==> src/rtl/instr_fetch.sv <==
// Instruction fetch stage: PC sequencing, imem handshake and IF/ID register.
// Holds an early-returned word under stall and drops words orphaned by redirects.
module instr_fetch #(
   parameter logic [31:0] RESET_PC  = 32'h0000_0000,
   parameter logic [31:0] NOP_INSTR = 32'h0000_0013
) (
   input  logic        clk,
   input  logic        reset,
   input  logic        branch_jump_signal,
   input  logic [31:0] branch_target,
   input  logic        busywait,
   input  logic        hazard_stall,
   output logic        i_mem_read,
   output logic [31:0] i_mem_address,
   input  logic [31:0] i_mem_readdata,
   input  logic        i_mem_busywait,
   output logic [31:0] pc_out,
   output logic [31:0] pc_4_out,
   output logic [31:0] instruction_out,
   output logic        valid_out
);

   typedef enum logic [1:0] {
      S_FETCH   = 2'd0,
      S_HOLD    = 2'd1,
      S_DISCARD = 2'd2
   } state_t;

   state_t      r_state;
   state_t      w_state_nxt;

   logic [31:0] r_pc;
   logic [31:0] r_buf_instr;
   logic [31:0] r_redirect_pc;
   logic [31:0] r_pc_out;
   logic [31:0] r_pc_4_out;
   logic [31:0] r_instr_out;
   logic        r_valid_out;

   logic [31:0] w_pc_nxt;
   logic [31:0] w_buf_nxt;
   logic [31:0] w_redir_nxt;
   logic [31:0] w_pc_out_nxt;
   logic [31:0] w_pc_4_out_nxt;
   logic [31:0] w_instr_nxt;
   logic        w_valid_nxt;

   logic        w_stall;
   logic        w_redirect;
   logic [31:0] w_target;
   logic [31:0] w_pc_4;

   assign w_stall    = busywait | hazard_stall;
   assign w_redirect = branch_jump_signal;
   assign w_target   = branch_target & 32'hFFFF_FFFC;
   assign w_pc_4     = r_pc + 32'd4;

   // State register
   always_ff @(posedge clk or negedge reset) begin
      if (!reset) begin
         r_state <= S_FETCH;
      end else begin
         r_state <= w_state_nxt;
      end
   end

   // Next-state logic
   always_comb begin
      w_state_nxt = r_state;
      unique case (r_state)
         S_FETCH: begin
            if (w_redirect) begin
               w_state_nxt = i_mem_busywait ? S_DISCARD : S_FETCH;
            end else if (w_stall) begin
               w_state_nxt = i_mem_busywait ? S_FETCH : S_HOLD;
            end else begin
               w_state_nxt = S_FETCH;
            end
         end
         S_HOLD: begin
            if (w_redirect) begin
               w_state_nxt = S_FETCH;
            end else if (w_stall) begin
               w_state_nxt = S_HOLD;
            end else begin
               w_state_nxt = S_FETCH;
            end
         end
         S_DISCARD: begin
            w_state_nxt = i_mem_busywait ? S_DISCARD : S_FETCH;
         end
         default: begin
            w_state_nxt = S_FETCH;
         end
      endcase
   end

   // Output / datapath next-value logic
   always_comb begin
      w_pc_nxt       = r_pc;
      w_buf_nxt      = r_buf_instr;
      w_redir_nxt    = r_redirect_pc;
      w_pc_out_nxt   = r_pc_out;
      w_pc_4_out_nxt = r_pc_4_out;
      w_instr_nxt    = r_instr_out;
      w_valid_nxt    = r_valid_out;
      unique case (r_state)
         S_FETCH: begin
            if (w_redirect) begin
               w_pc_out_nxt   = 32'd0;
               w_pc_4_out_nxt = 32'd0;
               w_instr_nxt    = NOP_INSTR;
               w_valid_nxt    = 1'b0;
               if (i_mem_busywait) begin
                  w_redir_nxt = w_target;
               end else begin
                  w_pc_nxt = w_target;
               end
            end else if (w_stall) begin
               if (!i_mem_busywait) begin
                  w_buf_nxt = i_mem_readdata;
               end
            end else if (i_mem_busywait) begin
               w_pc_out_nxt   = 32'd0;
               w_pc_4_out_nxt = 32'd0;
               w_instr_nxt    = NOP_INSTR;
               w_valid_nxt    = 1'b0;
            end else begin
               w_pc_out_nxt   = r_pc;
               w_pc_4_out_nxt = w_pc_4;
               w_instr_nxt    = i_mem_readdata;
               w_valid_nxt    = 1'b1;
               w_pc_nxt       = w_pc_4;
            end
         end
         S_HOLD: begin
            if (w_redirect) begin
               w_pc_out_nxt   = 32'd0;
               w_pc_4_out_nxt = 32'd0;
               w_instr_nxt    = NOP_INSTR;
               w_valid_nxt    = 1'b0;
               w_pc_nxt       = w_target;
            end else if (!w_stall) begin
               w_pc_out_nxt   = r_pc;
               w_pc_4_out_nxt = w_pc_4;
               w_instr_nxt    = r_buf_instr;
               w_valid_nxt    = 1'b1;
               w_pc_nxt       = w_pc_4;
            end
         end
         S_DISCARD: begin
            // The outstanding word belongs to the old path; it is never used.
            w_pc_out_nxt   = 32'd0;
            w_pc_4_out_nxt = 32'd0;
            w_instr_nxt    = NOP_INSTR;
            w_valid_nxt    = 1'b0;
            if (i_mem_busywait) begin
               if (w_redirect) begin
                  w_redir_nxt = w_target;
               end
            end else begin
               w_pc_nxt = w_redirect ? w_target : r_redirect_pc;
            end
         end
         default: begin
            w_pc_nxt = r_pc;
         end
      endcase
   end

   always_ff @(posedge clk or negedge reset) begin
      if (!reset) begin
         r_pc          <= RESET_PC;
         r_buf_instr   <= 32'd0;
         r_redirect_pc <= 32'd0;
         r_pc_out      <= 32'd0;
         r_pc_4_out    <= 32'd0;
         r_instr_out   <= NOP_INSTR;
         r_valid_out   <= 1'b0;
      end else begin
         r_pc          <= w_pc_nxt;
         r_buf_instr   <= w_buf_nxt;
         r_redirect_pc <= w_redir_nxt;
         r_pc_out      <= w_pc_out_nxt;
         r_pc_4_out    <= w_pc_4_out_nxt;
         r_instr_out   <= w_instr_nxt;
         r_valid_out   <= w_valid_nxt;
      end
   end

   // The request is gated by reset so it drops asynchronously.
   assign i_mem_read      = reset & (r_state != S_HOLD);
   assign i_mem_address   = r_pc;
   assign pc_out          = r_pc_out;
   assign pc_4_out        = r_pc_4_out;
   assign instruction_out = r_instr_out;
   assign valid_out       = r_valid_out;

endmodule

==> config.mk <==
export PLATFORM = ihp-sg13g2
export DESIGN_NAME = instr_fetch
export DESIGN_NICKNAME = d
export VERILOG_FILES = /design/src/rtl/instr_fetch.sv
export SDC_FILE = /design/constraint.sdc
export NUM_CORES = 1
export LEC_CHECK = 0
export BUFFER_PORTS_ARGS = -buffer_cell sg13g2_buf_2
export CORE_ASPECT_RATIO = 0.75
export CORE_MARGIN = 24
export CORE_UTILIZATION = 56
export CTS_BUF_LIST = sg13g2_buf_4
export CTS_CLUSTER_DIAMETER = 40
export DETAILED_ROUTE_END_ITERATION = 7
export PLACE_DENSITY = 0.79
export SLEW_MARGIN = 20
export SYNTH_ARGS = -nofsm -noshare
export SYNTH_HDL_FRONTEND = slang
export SYNTH_SLANG_ARGS = --single-unit
==> constraint.sdc <==
create_clock -name clk -period 1.6 [get_ports clk]
set_input_delay 0.08 -clock clk [delete_from_list [all_inputs] [get_ports clk]]
set_output_delay 0.08 -clock clk [all_outputs]
set_load 0.01 [all_outputs]
== After elaboration in Yosys (flattened, before gate mapping) ==
Cells that the tools add are included.
Operators by class
  $add $sub $neg: 1
  eq/ne operators: 10
  mux-type cells: 43
  bitwise logic cells: 4
  reductions and logical operators: 7
Operator list (count)
  32-bit two-way mux: 25
  32-bit one-hot mux with 3 select lines: 4
  32-bit one-hot mux with 2 select lines: 1
  32-bit by 3-bit adder with 32-bit output (second input constant): 1
  2-bit inequality test (second input constant): 5
  1-bit two-way mux: 9
  4-bit AND reduction: 2
  3-bit inequality test (second input constant): 2
  2-bit one-hot mux with 3 select lines: 1
  5-bit AND reduction: 1
  2-bit two-way mux: 2
  1-bit one-hot mux with 3 select lines: 1
  3-bit AND reduction: 1
  3-bit nonzero test: 1
  2-bit by 1-bit equality test with 1-bit output (second input constant): 1
  2-bit equality test (second input constant): 1
  2-bit zero test: 1
  2-bit by 1-bit inequality test with 1-bit output (second input constant): 1
  1-bit inverter: 2
  2-bit nonzero test: 1
  1-bit AND: 1
  1-bit OR: 1
Storage, ports and cells
  flip-flop bits (word level): 195
  input bits: 70
  output and inout bits: 130
  word-level logic and storage cells: 73

== Depth between registers and ports, before layout ==
Gate-level depths: netlist of run 1.
  depth in word-level cells: 5
  mapped depth: 9
  mapped depth without buffers: 5

== Least setup slack after synthesis of run 1 ==
No wires, ideal clock.
  kind: flip-flop to flip-flop
  start: register r_pc[6] (netlist: i_mem_address[6])
  end: register r_pc[25] (netlist: i_mem_address[25])
  setup time: 139 ps
  arrival time: 1317 ps
  data required time: 1461 ps
  path slack: 144 ps
  cell stages (with the launch flop): 10
  path buffers: 4
  clock period less this slack: 1456 ps
  cells stage by stage: dfrbpq_1 -> buf_8 -> nand4_1 -> buf_4 -> or4_2 -> buf_4 -> or4_1 -> buf_2 -> a21o_1 -> a221oi_1
On the way
  cells in the longest elaborated chain, start to end: 5
  elaborated cells between the ends (all ways): 7
  classes of those cells: 1 x add/sub; 6 x mux
RTL lines
  start: declaration: line 32  | logic [31:0] r_pc;
  start signal: assignment: line 181  | r_pc <= w_pc_nxt;
  32-bit by 3-bit adder with 32-bit output (*): line 56  | assign w_pc_4 = r_pc + 32'd4;
  32-bit two-way mux: line 123  | end else if (i_mem_busywait) begin
  32-bit two-way mux: line 119  | end else if (w_stall) begin
  32-bit two-way mux: line 109  | if (w_redirect) begin
  32-bit one-hot mux with 3 select lines (*): line 107  | unique case (r_state)
Mark *: on every way between the ends. The rest lies on a longest branch, timed or not. The select of a mux whose other input is x is not followed.
A chain may end at the register's enable or synchronous reset.

== Worst setup path in the final report of run 1 ==
  start: register r_pc[14] (netlist: i_mem_address[14])
  end: register r_pc[25] (netlist: i_mem_address[25])
Same word-level chain as after synthesis.

==> results.json, run 1 <==
{
  "drive_gt1_share_pct": 21.9,
  "slew_headroom_pct": 83.0,
  "cts_made_buffers": 49,
  "grt_max_degree": 17,
  "dpl.hpwl_um": 30200,
  "wl_um": 40200,
  "ys_seq_elements": 193,
  "ant_nets": 0,
  "syn_inst": 902,
  "synth.distinct_cells": 31,
  "post_drt_via_cell_ratio": 6.31,
  "drt_iter0_markers": 651,
  "stdcell_count": 1293,
  "clock-root-buffer": "buf_4",
  "netlist_area_um2": 16400,
  "crit_type": "reg2reg",
  "placed_area_um2": 18700,
  "io_buffers": 197,
  "p_comb_share_pct": 16.3,
  "rsz0062_at_grt": "yes",
  "layout_min_cycle_time_ns": 1.53,
  "worst_pin_slew_ns": 0.427,
  "crit_fanout": 7,
  "n_tap_cell": 0,
  "cts_max_level": 5,
  "cts_num_sinks": 193,
  "ys.flop_type": "dfrbpq_1",
  "syn_to_final_growth_pct": 25.7,
  "synth_common_cells": "193 x dfrbpq_1, 104 x o21ai_1, 92 x a22oi_1, 91 x nand2_1, 79 x inv_1",
  "power_density_nw_per_um2": 575,
  "ir_drop_uv": 10200,
  "drv_fanout": 1,
  "reg2reg_setup_slack_ns": 0.07,
  "maxCapViolCount": 0,
  "synth.most_common_cell": "dfrbpq_1",
  "post-route-drc-count": 0,
  "synthTopCellsByArea": "dfrbpq_1 58%, a22oi_1 6.1%, mux2_1 6.0%",
  "grt_pass1_wl_um": 60500,
  "io_pins": 200,
  "die_x_um": 245,
  "die_h_um": 196,
  "arrival_ns": 1.78,
  "p_leak_nw": 635,
  "skew_ns": 0.0171,
  "wl_per_cell_um": 31.1,
  "grt_use_total_pct": 10.8,
  "hp-class": "in2reg",
  "setup_viol": 0,
  "totalPowerFinal_w": 0.0118,
  "p_int_w": 0.00936,
  "die_area_um2": 48100,
  "end_kind": "register",
  "fin_crit_sh_pct": 95.4,
  "tritoncts": "built",
  "synth-seq-area-share_pct": 57.7,
  "fin_nets": 1364,
  "vias": 8159,
  "synth_nets": 972,
  "coreArea_um2": 28300,
  "timing.fmax_mhz": 655,
  "synth_top_area_share_pct": 57.7,
  "p_seq_share_pct": 64.7,
  "syn_avg_cell_area_um2": 18.2,
  "ys_warn_count": 1,
  "switching_share_pct": 21.0,
  "violations": "max-fanout violations",
  "stdcell_area_um2": 20600,
  "startpoint_type": "register",
  "placedCellCount": 1169,
  "start_util_pct": 57.8,
  "p_clk_share_pct": 19.0,
  "grt_pass1_vias": 8262,
  "overflow": 0,
  "power.switching_w": 0.00249,
  "clock_path_buffers": 3,
  "synth.largest_area_cell": "dfrbpq_1",
  "antenna_found_initial": 0,
  "required_ns": 1.85,
  "final-hold-violation-count": 0,
  "path_clk_slew_ns": 0.05,
  "routabilityCongestion": 0.551,
  "status": "finished, violations left",
  "n_antenna_cell": 0,
  "num_rows": 38,
  "slew_viol_final": 0,
  "first_pass_iters": 5,
  "clk_latency_ns": 0.40
}
final cells by class:
class	count	area, um2
fill	1217	7750
inverter	79	430
clock buffer	49	711
multi-input combinational	543	5760
timing repair buffer	428	4230
sequential	193	9450
clock inverter	1	5.44
flip-flops by register name, indices dropped and copies added (netlist names):
name	flops
i_mem_address	32
instruction_out	32
pc_4_out	30
pc_out	32
r_buf_instr	32
r_redirect_pc	32
r_state	2
valid_out	1
placed cells by master (no fill, tap or decap), types with 33 or more instances in the layout:
cell type and n:
buf_2 218, o21ai_1 104, dlygate4sd3_1 65, dfrbpq_1 193, nor2_1 40, inv_1 80
a22oi_1 92, mux2_1 54, nand2_1 91, a21oi_1 33, buf_1 134, buf_4 54
cells by family after synthesis:
| family | synth area share, % |
|---|---|
| AO/OA/AOI/OAI | 15.4 |
| AND/OR/NAND/NOR | 11.2 |
| flip-flops | 57.7 |
| buffers and inverters | 7.09 |
| multiplexers | 5.98 |
| XOR/XNOR | 2.57 |
power by group through the flow:
stage / combinational (W) / sequential (W) / clock (W)
2_1_floorplan: 0.000927 / 0.00775 / 0
3_3_place_gp: 0.00175 / 0.00770 / 0
3_5_place_dp: 0.00179 / 0.00773 / 0
4_1_cts: 0.00190 / 0.00766 / 0.00227
5_1_grt: 0.00211 / 0.00771 / 0.00246
6_report: 0.00193 / 0.00766 / 0.00225
final timing paths:
check,startpoint,endpoint,cells after the start
worst max-delay path,i_mem_address[14]$_DFFE_PN0P_,i_mem_address[25]$_DFFE_PN0P_,5
worst min-delay path,hazard_stall,r_state[0]$_DFF_PN0_,3
worst max register to register,i_mem_address[14]$_DFFE_PN0P_,i_mem_address[25]$_DFFE_PN0P_,5
worst min register to register,r_redirect_pc[1]$_DFFE_PN0P_,r_redirect_pc[1]$_DFFE_PN0P_,1
max in group asynchronous,reset,instruction_out[28]$_DFFE_PN0P_,4
min in group asynchronous,reset,i_mem_address[0]$_DFFE_PN0P_,2
critical path, stage by stage, from the launching register on:
cell,delay (ns)
dfrbpq_1,0.24
nand4_1,0.27
or4_2,0.36
or4_1,0.24
a21o_1,0.14
a221oi_1,0.14
routing by layer:
metal   track usage (%)  up-vias  wire length (um)
Metal5                0        -                94
Metal4           0.0448        9              1390
Metal1                -     4058                 -
Metal3             17.3      261             18000
Metal2             26.7     3831             20700
repair_timing:
item	CTS	global route
hold buffers	65	0
setup buffers	0	9
resized for setup	0	0
endpoints found under the hold margin	126	0
endpoints found under the setup margin	0	15
per-stage QoR:
step           hold slack, ns  util [%]  setup WS (ns)  TNS [ns]
2_1_floorplan           0.177         -          0.144         0
3_3_place_gp            0.267      66.1         0.0964         0
3_5_place_dp            0.267      66.1         0.0241         0
4_1_cts              0.000295      72.3         0.0119         0
5_1_grt               0.00460      72.7        -0.0329   -0.0625
6_report               0.0249      72.7         0.0735         0
(Power assumes the default switching activity.)
==> run 2: changes to the inputs <==
--- a/config.mk
+++ b/config.mk
@@ -6,13 +6,15 @@
 export NUM_CORES = 1
 export LEC_CHECK = 0
 export BUFFER_PORTS_ARGS = -buffer_cell sg13g2_buf_2
+export CELL_PAD_IN_SITES_DETAIL_PLACEMENT = 1
+export CELL_PAD_IN_SITES_GLOBAL_PLACEMENT = 2
 export CORE_ASPECT_RATIO = 0.75
 export CORE_MARGIN = 24
-export CORE_UTILIZATION = 56
+export CORE_UTILIZATION = 38
 export CTS_BUF_LIST = sg13g2_buf_4
 export CTS_CLUSTER_DIAMETER = 40
 export DETAILED_ROUTE_END_ITERATION = 7
-export PLACE_DENSITY = 0.79
+export PLACE_DENSITY = 0.8
 export SLEW_MARGIN = 20
 export SYNTH_ARGS = -nofsm -noshare
 export SYNTH_HDL_FRONTEND = slang
==> run 2 against run 1 <==
Effect of this change:
- the flow still finishes with violations (max-fanout violations)
- global-route usage down 1.9 points
- sequential share of layout area up 0.13 points
- sequential cell count unchanged
- setup slack better by 0.044 ns
- cell area down 0.28%
- non-clock buffer count down 3
- clock skew down 0.0053 ns
- clock-buffer cell count unchanged
- power up 0.62%
- worst hold slack better by 0.019 ns
- utilization down 23 points
==> results.json, run 2 (synthesis results as in run 1) <==
{
  "status": "finished, violations left",
  "violations": "max-fanout violations",
  "die_x_um": 288,
  "cts_resized": 0,
  "wl_metal3_um": 20200,
  "layout_min_cycle_time_ns": 1.48,
  "wl_um": 44600,
  "clock_path_buffers": 3,
  "post-route-drc-count": 0,
  "die_h_um": 228,
  "highest_layer": "Metal4",
  "n_fill_cell": 2786,
  "slew_headroom_pct": 84.8,
  "coreArea_um2": 41600,
  "rsz0062_at_grt": "no",
  "clock-root-buffer": "buf_4",
  "io_pins": 200,
  "hp-class": "in2reg",
  "grt_use_total_pct": 8.86,
  "grt_pass1_wl_um": 66500,
  "required_ns": 1.86,
  "ir_drop_uv": 6270,
  "drt_iter0_markers": 328,
  "fin_crit_sh_pct": 92.6,
  "maxCapViolCount": 0,
  "cts_max_level": 5,
  "power_density_nw_per_um2": 580,
  "crit_fanout": 5,
  "drt-metal2-wl_um": 24000,
  "drive_gt1_share_pct": 21.9,
  "final_cell_mix": "218 x buf_2, 193 x dfrbpq_1, 132 x buf_1",
  "n_tap_cell": 0,
  "die_area_um2": 65500,
  "startpoint_type": "register",
  "overflow": 0,
  "regArea_um2": 9450,
  "p_leak_nw": 1330,
  "wl_per_cell_um": 34.6,
  "routabilityCongestion": 0.531,
  "antenna_found_initial": 0,
  "grt_max_degree": 17,
  "clk_latency_ns": 0.40,
  "wl_metal4_um": 519,
  "holdWs_ns": 0.0437,
  "vias": 8015,
  "skew_ns": 0.0118,
  "multi_input_area_um2": 5760,
  "final_common_cell": "buf_2",
  "post_drt_via_cell_ratio": 6.21,
  "worst_pin_slew_ns": 0.382,
  "setup_viol": 0,
  "io_buffers": 197,
  "n_antenna_cell": 0,
  "cts_made_buffers": 49,
  "fin_nets": 1361,
  "syn_to_final_growth_pct": 25.4,
  "timing.fmax_mhz": 675,
  "totalPowerFinal_w": 0.0119,
  "slew_viol_final": 0,
  "cts_num_sinks": 193,
  "drv_fanout": 1,
  "final-hold-violation-count": 0,
  "start_util_pct": 39.3,
  "arrival_ns": 1.74,
  "num_rows": 46,
  "path_clk_slew_ns": 0.05,
  "ant_nets": 0,
  "first_pass_iters": 4,
  "end_kind": "register",
  "tritoncts": "built",
  "crit_type": "reg2reg",
  "setup_tns_ns": 0,
  "stdcell_area_um2": 20500,
  "dpl.hpwl_um": 34900,
  "grt_pass1_vias": 8725,
  "placed_area_um2": 18700
}
==> run 2: cell count changes in the layout (fill, tap and decap cells not counted) <==
cell and change:
buf_4 +3, buf_8 -3, buf_1 -2, dlygate4sd3_1 -1
==> run 2: per-stage QoR <==
stage / utilization (%) / cells / setup slack [ns]
global route: 49.3 / 1290 / 0.00597
detailed placement: 45.0 / 1173 / 0.0223
CTS: 49.2 / 1287 / 0.00211
finish: 49.3 / 1290 / 0.118
global placement: 45.0 / 1173 / 0.0848
floorplan: - / 902 / 0.144
==> run 2: where the power goes <==
part           switching [W]  internal [W]  total (W)
Sequential          0.000285       0.00737    0.00766
Combinational        0.00110      0.000852    0.00195
Clock                0.00118       0.00113    0.00231
Total                0.00257       0.00935     0.0119
==> run 2: per-layer routing <==
layer,up-vias,global-route usage [%]
Metal3,69,14.5
Metal5,-,0
Metal1,4063,-
Metal4,0,0.216
Metal2,3883,21.4
==> run 2: repair_timing <==
item,4_1_cts,5_1_grt
hold buffers,64,0
setup buffers,0,3
endpoints found under the setup margin,0,11
endpoints found under the hold margin,122,0
==> run 2: worst paths after layout <==
check / start / to / slack, ns / cells past startpoint
worst min-delay path: hazard_stall / r_state[0]$_DFF_PN0_ / 0.04 / 3
max in group asynchronous: reset / pc_4_out[22]$_DFFE_PN0P_ / 0.74 / 5
worst max register to register: i_mem_address[14]$_DFFE_PN0P_ / i_mem_address[22]$_DFFE_PN0P_ / 0.12 / 6
min in group asynchronous: reset / instruction_out[1]$_DFFE_PN1P_ / 0.31 / 2
worst max-delay path: i_mem_address[14]$_DFFE_PN0P_ / i_mem_address[22]$_DFFE_PN0P_ / 0.12 / 6
worst min register to register: r_redirect_pc[0]$_DFFE_PN0P_ / r_redirect_pc[0]$_DFFE_PN0P_ / 0.29 / 1
==> run 2: worst max-delay path: stages (launching register included) <==
cell and delay, ns:
dfrbpq_1 0.23, nand4_1 0.21, buf_1 0.14, nor4_2 0.27, and4_1 0.29, nor3_1 0.07, nor4_2 0.13
==> run 2: cell type report <==
class | count | share of cell area, %
timing repair buffer | 425 | 20.3
multi-input combinational | 543 | 28.1
clock inverter | 1 | 0.0265
sequential | 193 | 46.1
clock buffer | 49 | 3.46
inverter | 79 | 2.09
==> run 3: changes to the inputs <==
--- a/config.mk
+++ b/config.mk
@@ -9,11 +9,11 @@
 export CELL_PAD_IN_SITES_DETAIL_PLACEMENT = 1
 export CELL_PAD_IN_SITES_GLOBAL_PLACEMENT = 2
 export CORE_ASPECT_RATIO = 0.75
-export CORE_MARGIN = 24
 export CORE_UTILIZATION = 38
 export CTS_BUF_LIST = sg13g2_buf_4
 export CTS_CLUSTER_DIAMETER = 40
 export DETAILED_ROUTE_END_ITERATION = 7
+export GPL_TIMING_DRIVEN = 0
 export PLACE_DENSITY = 0.8
 export SLEW_MARGIN = 20
 export SYNTH_ARGS = -nofsm -noshare
==> constraint.sdc (replaced) <==
create_clock -name clk -period 1.7 [get_ports clk]
set_input_delay 0.085 -clock clk [delete_from_list [all_inputs] [get_ports clk]]
set_output_delay 0.085 -clock clk [all_outputs]
set_load 0.01 [all_outputs]
==> run 3 against run 2 <==
Effect of this change:
- highest routed layer is now Metal5
- the flow still finishes with violations (max-fanout violations)
- global-route usage up 2.1 points
- power fell by 4.6%
- worst hold slack improved by 0.068 ns
- combinational power barely moved
- register-to-register slack worse by 0.05 ns
- cell area rose by 2.0%
- critical endpoint unchanged
- critical path depth up 5
==> results.json, run 3 (synthesis results as in run 1) <==
{
  "status": "finished, violations left",
  "violations": "max-fanout violations",
  "vias": 8365,
  "syn_to_final_growth_pct": 27.9,
  "gr-max-usage-layer": "Metal2",
  "cts_made_buffers": 49,
  "maxCapViolCount": 0,
  "fin_crit_sh_pct": 95.7,
  "cts_max_level": 5,
  "clock-root-buffer": "buf_4",
  "num_rows": 47,
  "drt_iter0_markers": 327,
  "coreArea_um2": 42500,
  "grt_max_degree": 17,
  "path_clk_slew_ns": 0.05,
  "wl_um": 49400,
  "grt_use_metal3_pct": 19.4,
  "skew_ns": 0.0149,
  "fin_nets": 1390,
  "startpoint_type": "register",
  "wl_per_cell_um": 37.5,
  "post_drt_via_cell_ratio": 6.34,
  "layout_min_cycle_time_ns": 1.63,
  "timing.fmax_mhz": 614,
  "ant_nets": 0,
  "first_pass_iters": 4,
  "tritoncts": "built",
  "crit_fanout": 8,
  "power_density_nw_per_um2": 543,
  "drive_gt1_share_pct": 24.6,
  "arrival_ns": 1.89,
  "post-route-drc-count": 0,
  "grt_pass1_vias": 9129,
  "crit_type": "reg2reg",
  "n_tap_cell": 0,
  "cts_num_sinks": 193,
  "place_ws_ns": -0.460,
  "drv_fanout": 1,
  "io_pins": 200,
  "p_leak_nw": 1360,
  "rsz0062_at_grt": "no",
  "grt_use_total_pct": 10.9,
  "clk_latency_ns": 0.41,
  "required_ns": 1.96,
  "io_buffers": 196,
  "final_common_cell": "buf_2",
  "routabilityCongestion": 0.536,
  "hp-class": "in2reg",
  "layout_setup_ws_ns": 0.0724,
  "setup_tns_ns": 0,
  "antenna_found_initial": 0,
  "setup_viol": 0,
  "start_util_pct": 38.6,
  "grtUsagemetal2_pct": 24.8,
  "ir_drop_uv": 8980,
  "metal4_usage_pct": 0,
  "slew_viol_final": 0,
  "overflow": 0,
  "final_cell_mix": "243 x buf_2, 193 x dfrbpq_1, 123 x buf_1",
  "final-hold-violation-count": 0,
  "die_h_um": 215,
  "n_antenna_cell": 0,
  "slew_headroom_pct": 81.3,
  "worst_pin_slew_ns": 0.468,
  "clock_path_buffers": 3,
  "die_area_um2": 59000,
  "die_x_um": 275,
  "grt_pass1_wl_um": 72400,
  "dpl.hpwl_um": 38500,
  "end_kind": "register"
}
-- run 3: cell count changes in the layout (fill, tap and decap cells not counted), sizes merged --
cell and delta:
buf +29
-- run 3: path summary, 6_finish.rpt --
| check | slack, ns | depth (start not counted) | start | end |
|---|---|---|---|---|
| setup / recovery | 0.07 | 11 | i_mem_address[2]$_DFFE_PN0P_ | i_mem_address[22]$_DFFE_PN0P_ |
| hold / removal | 0.11 | 4 | hazard_stall | r_state[0]$_DFF_PN0_ |
| setup reg to reg | 0.07 | 11 | i_mem_address[2]$_DFFE_PN0P_ | i_mem_address[22]$_DFFE_PN0P_ |
| hold reg to reg | 0.29 | 2 | pc_4_out[23]$_DFFE_PN0P_ | pc_4_out[23]$_DFFE_PN0P_ |
| max in group asynchronous | 0.56 | 6 | reset | r_redirect_pc[16]$_DFFE_PN0P_ |
| min in group asynchronous | 0.30 | 3 | reset | pc_out[25]$_DFFE_PN0P_ |
-- run 3: worst max-delay path, cell delays in order, from the launching register on --
cell      delay (ns)
dfrbpq_1        0.19
buf_4           0.10
buf_4           0.12
nand4_1         0.11
buf_2           0.12
buf_1           0.08
nor4_2          0.15
buf_2           0.15
and4_1          0.16
buf_2           0.10
nor3_1          0.05
nor4_2          0.14
-- run 3: routing by layer --
layer	share of wire [%]	up-vias	routed length (um)
Metal1	-	4117	-
Metal2	49	4141	24300
Metal3	50	105	24500
Metal4	1.2	2	588
Metal5	0.012	-	6
-- run 3: area by class of cell --
cell class | instances | area, um2
plain buffers | 87 | 782
clock buffers | 49 | 711
clock inverters | 1 | 5.44
fillers | 2842 | 21500
inverters | 79 | 430
multi-input cells | 543 | 5780
flip-flops and latches | 193 | 9450
repair buffers | 367 | 3770
-- run 3: per-stage QoR --
stage / hold WS [ns] / instances / cell area [um2] / total power (W) / utilization [%]
floorplan: 0.182 / 902 / 16400 / 0.00817 / -
global placement: 0.269 / 1098 / 18200 / 0.00900 / 42.7
detailed placement: 0.275 / 1189 / 18800 / 0.00910 / 44.3
CTS: 0.0485 / 1307 / 20700 / 0.0114 / 48.8
global route: 0.0654 / 1319 / 20900 / 0.0118 / 49.3
finish: 0.112 / 1319 / 20900 / 0.0114 / 49.3
-- run 3: what timing repair did --
item	in CTS	in global routing
pin swaps	2	4
resized for setup	31	33
hold endpoints to repair	117	0
setup buffers	4	12
hold buffers	64	0
setup endpoints to repair	110	108
-- run 3: power breakdown --
| group | internal (W) | switching [W] | total [W] |
|---|---|---|---|
| clock | 0.00106 | 0.00113 | 0.00219 |
| sequential | 0.00694 | 0.000324 | 0.00726 |
| combinational | 0.000865 | 0.00106 | 0.00192 |
| total | 0.00886 | 0.00251 | 0.0114 |
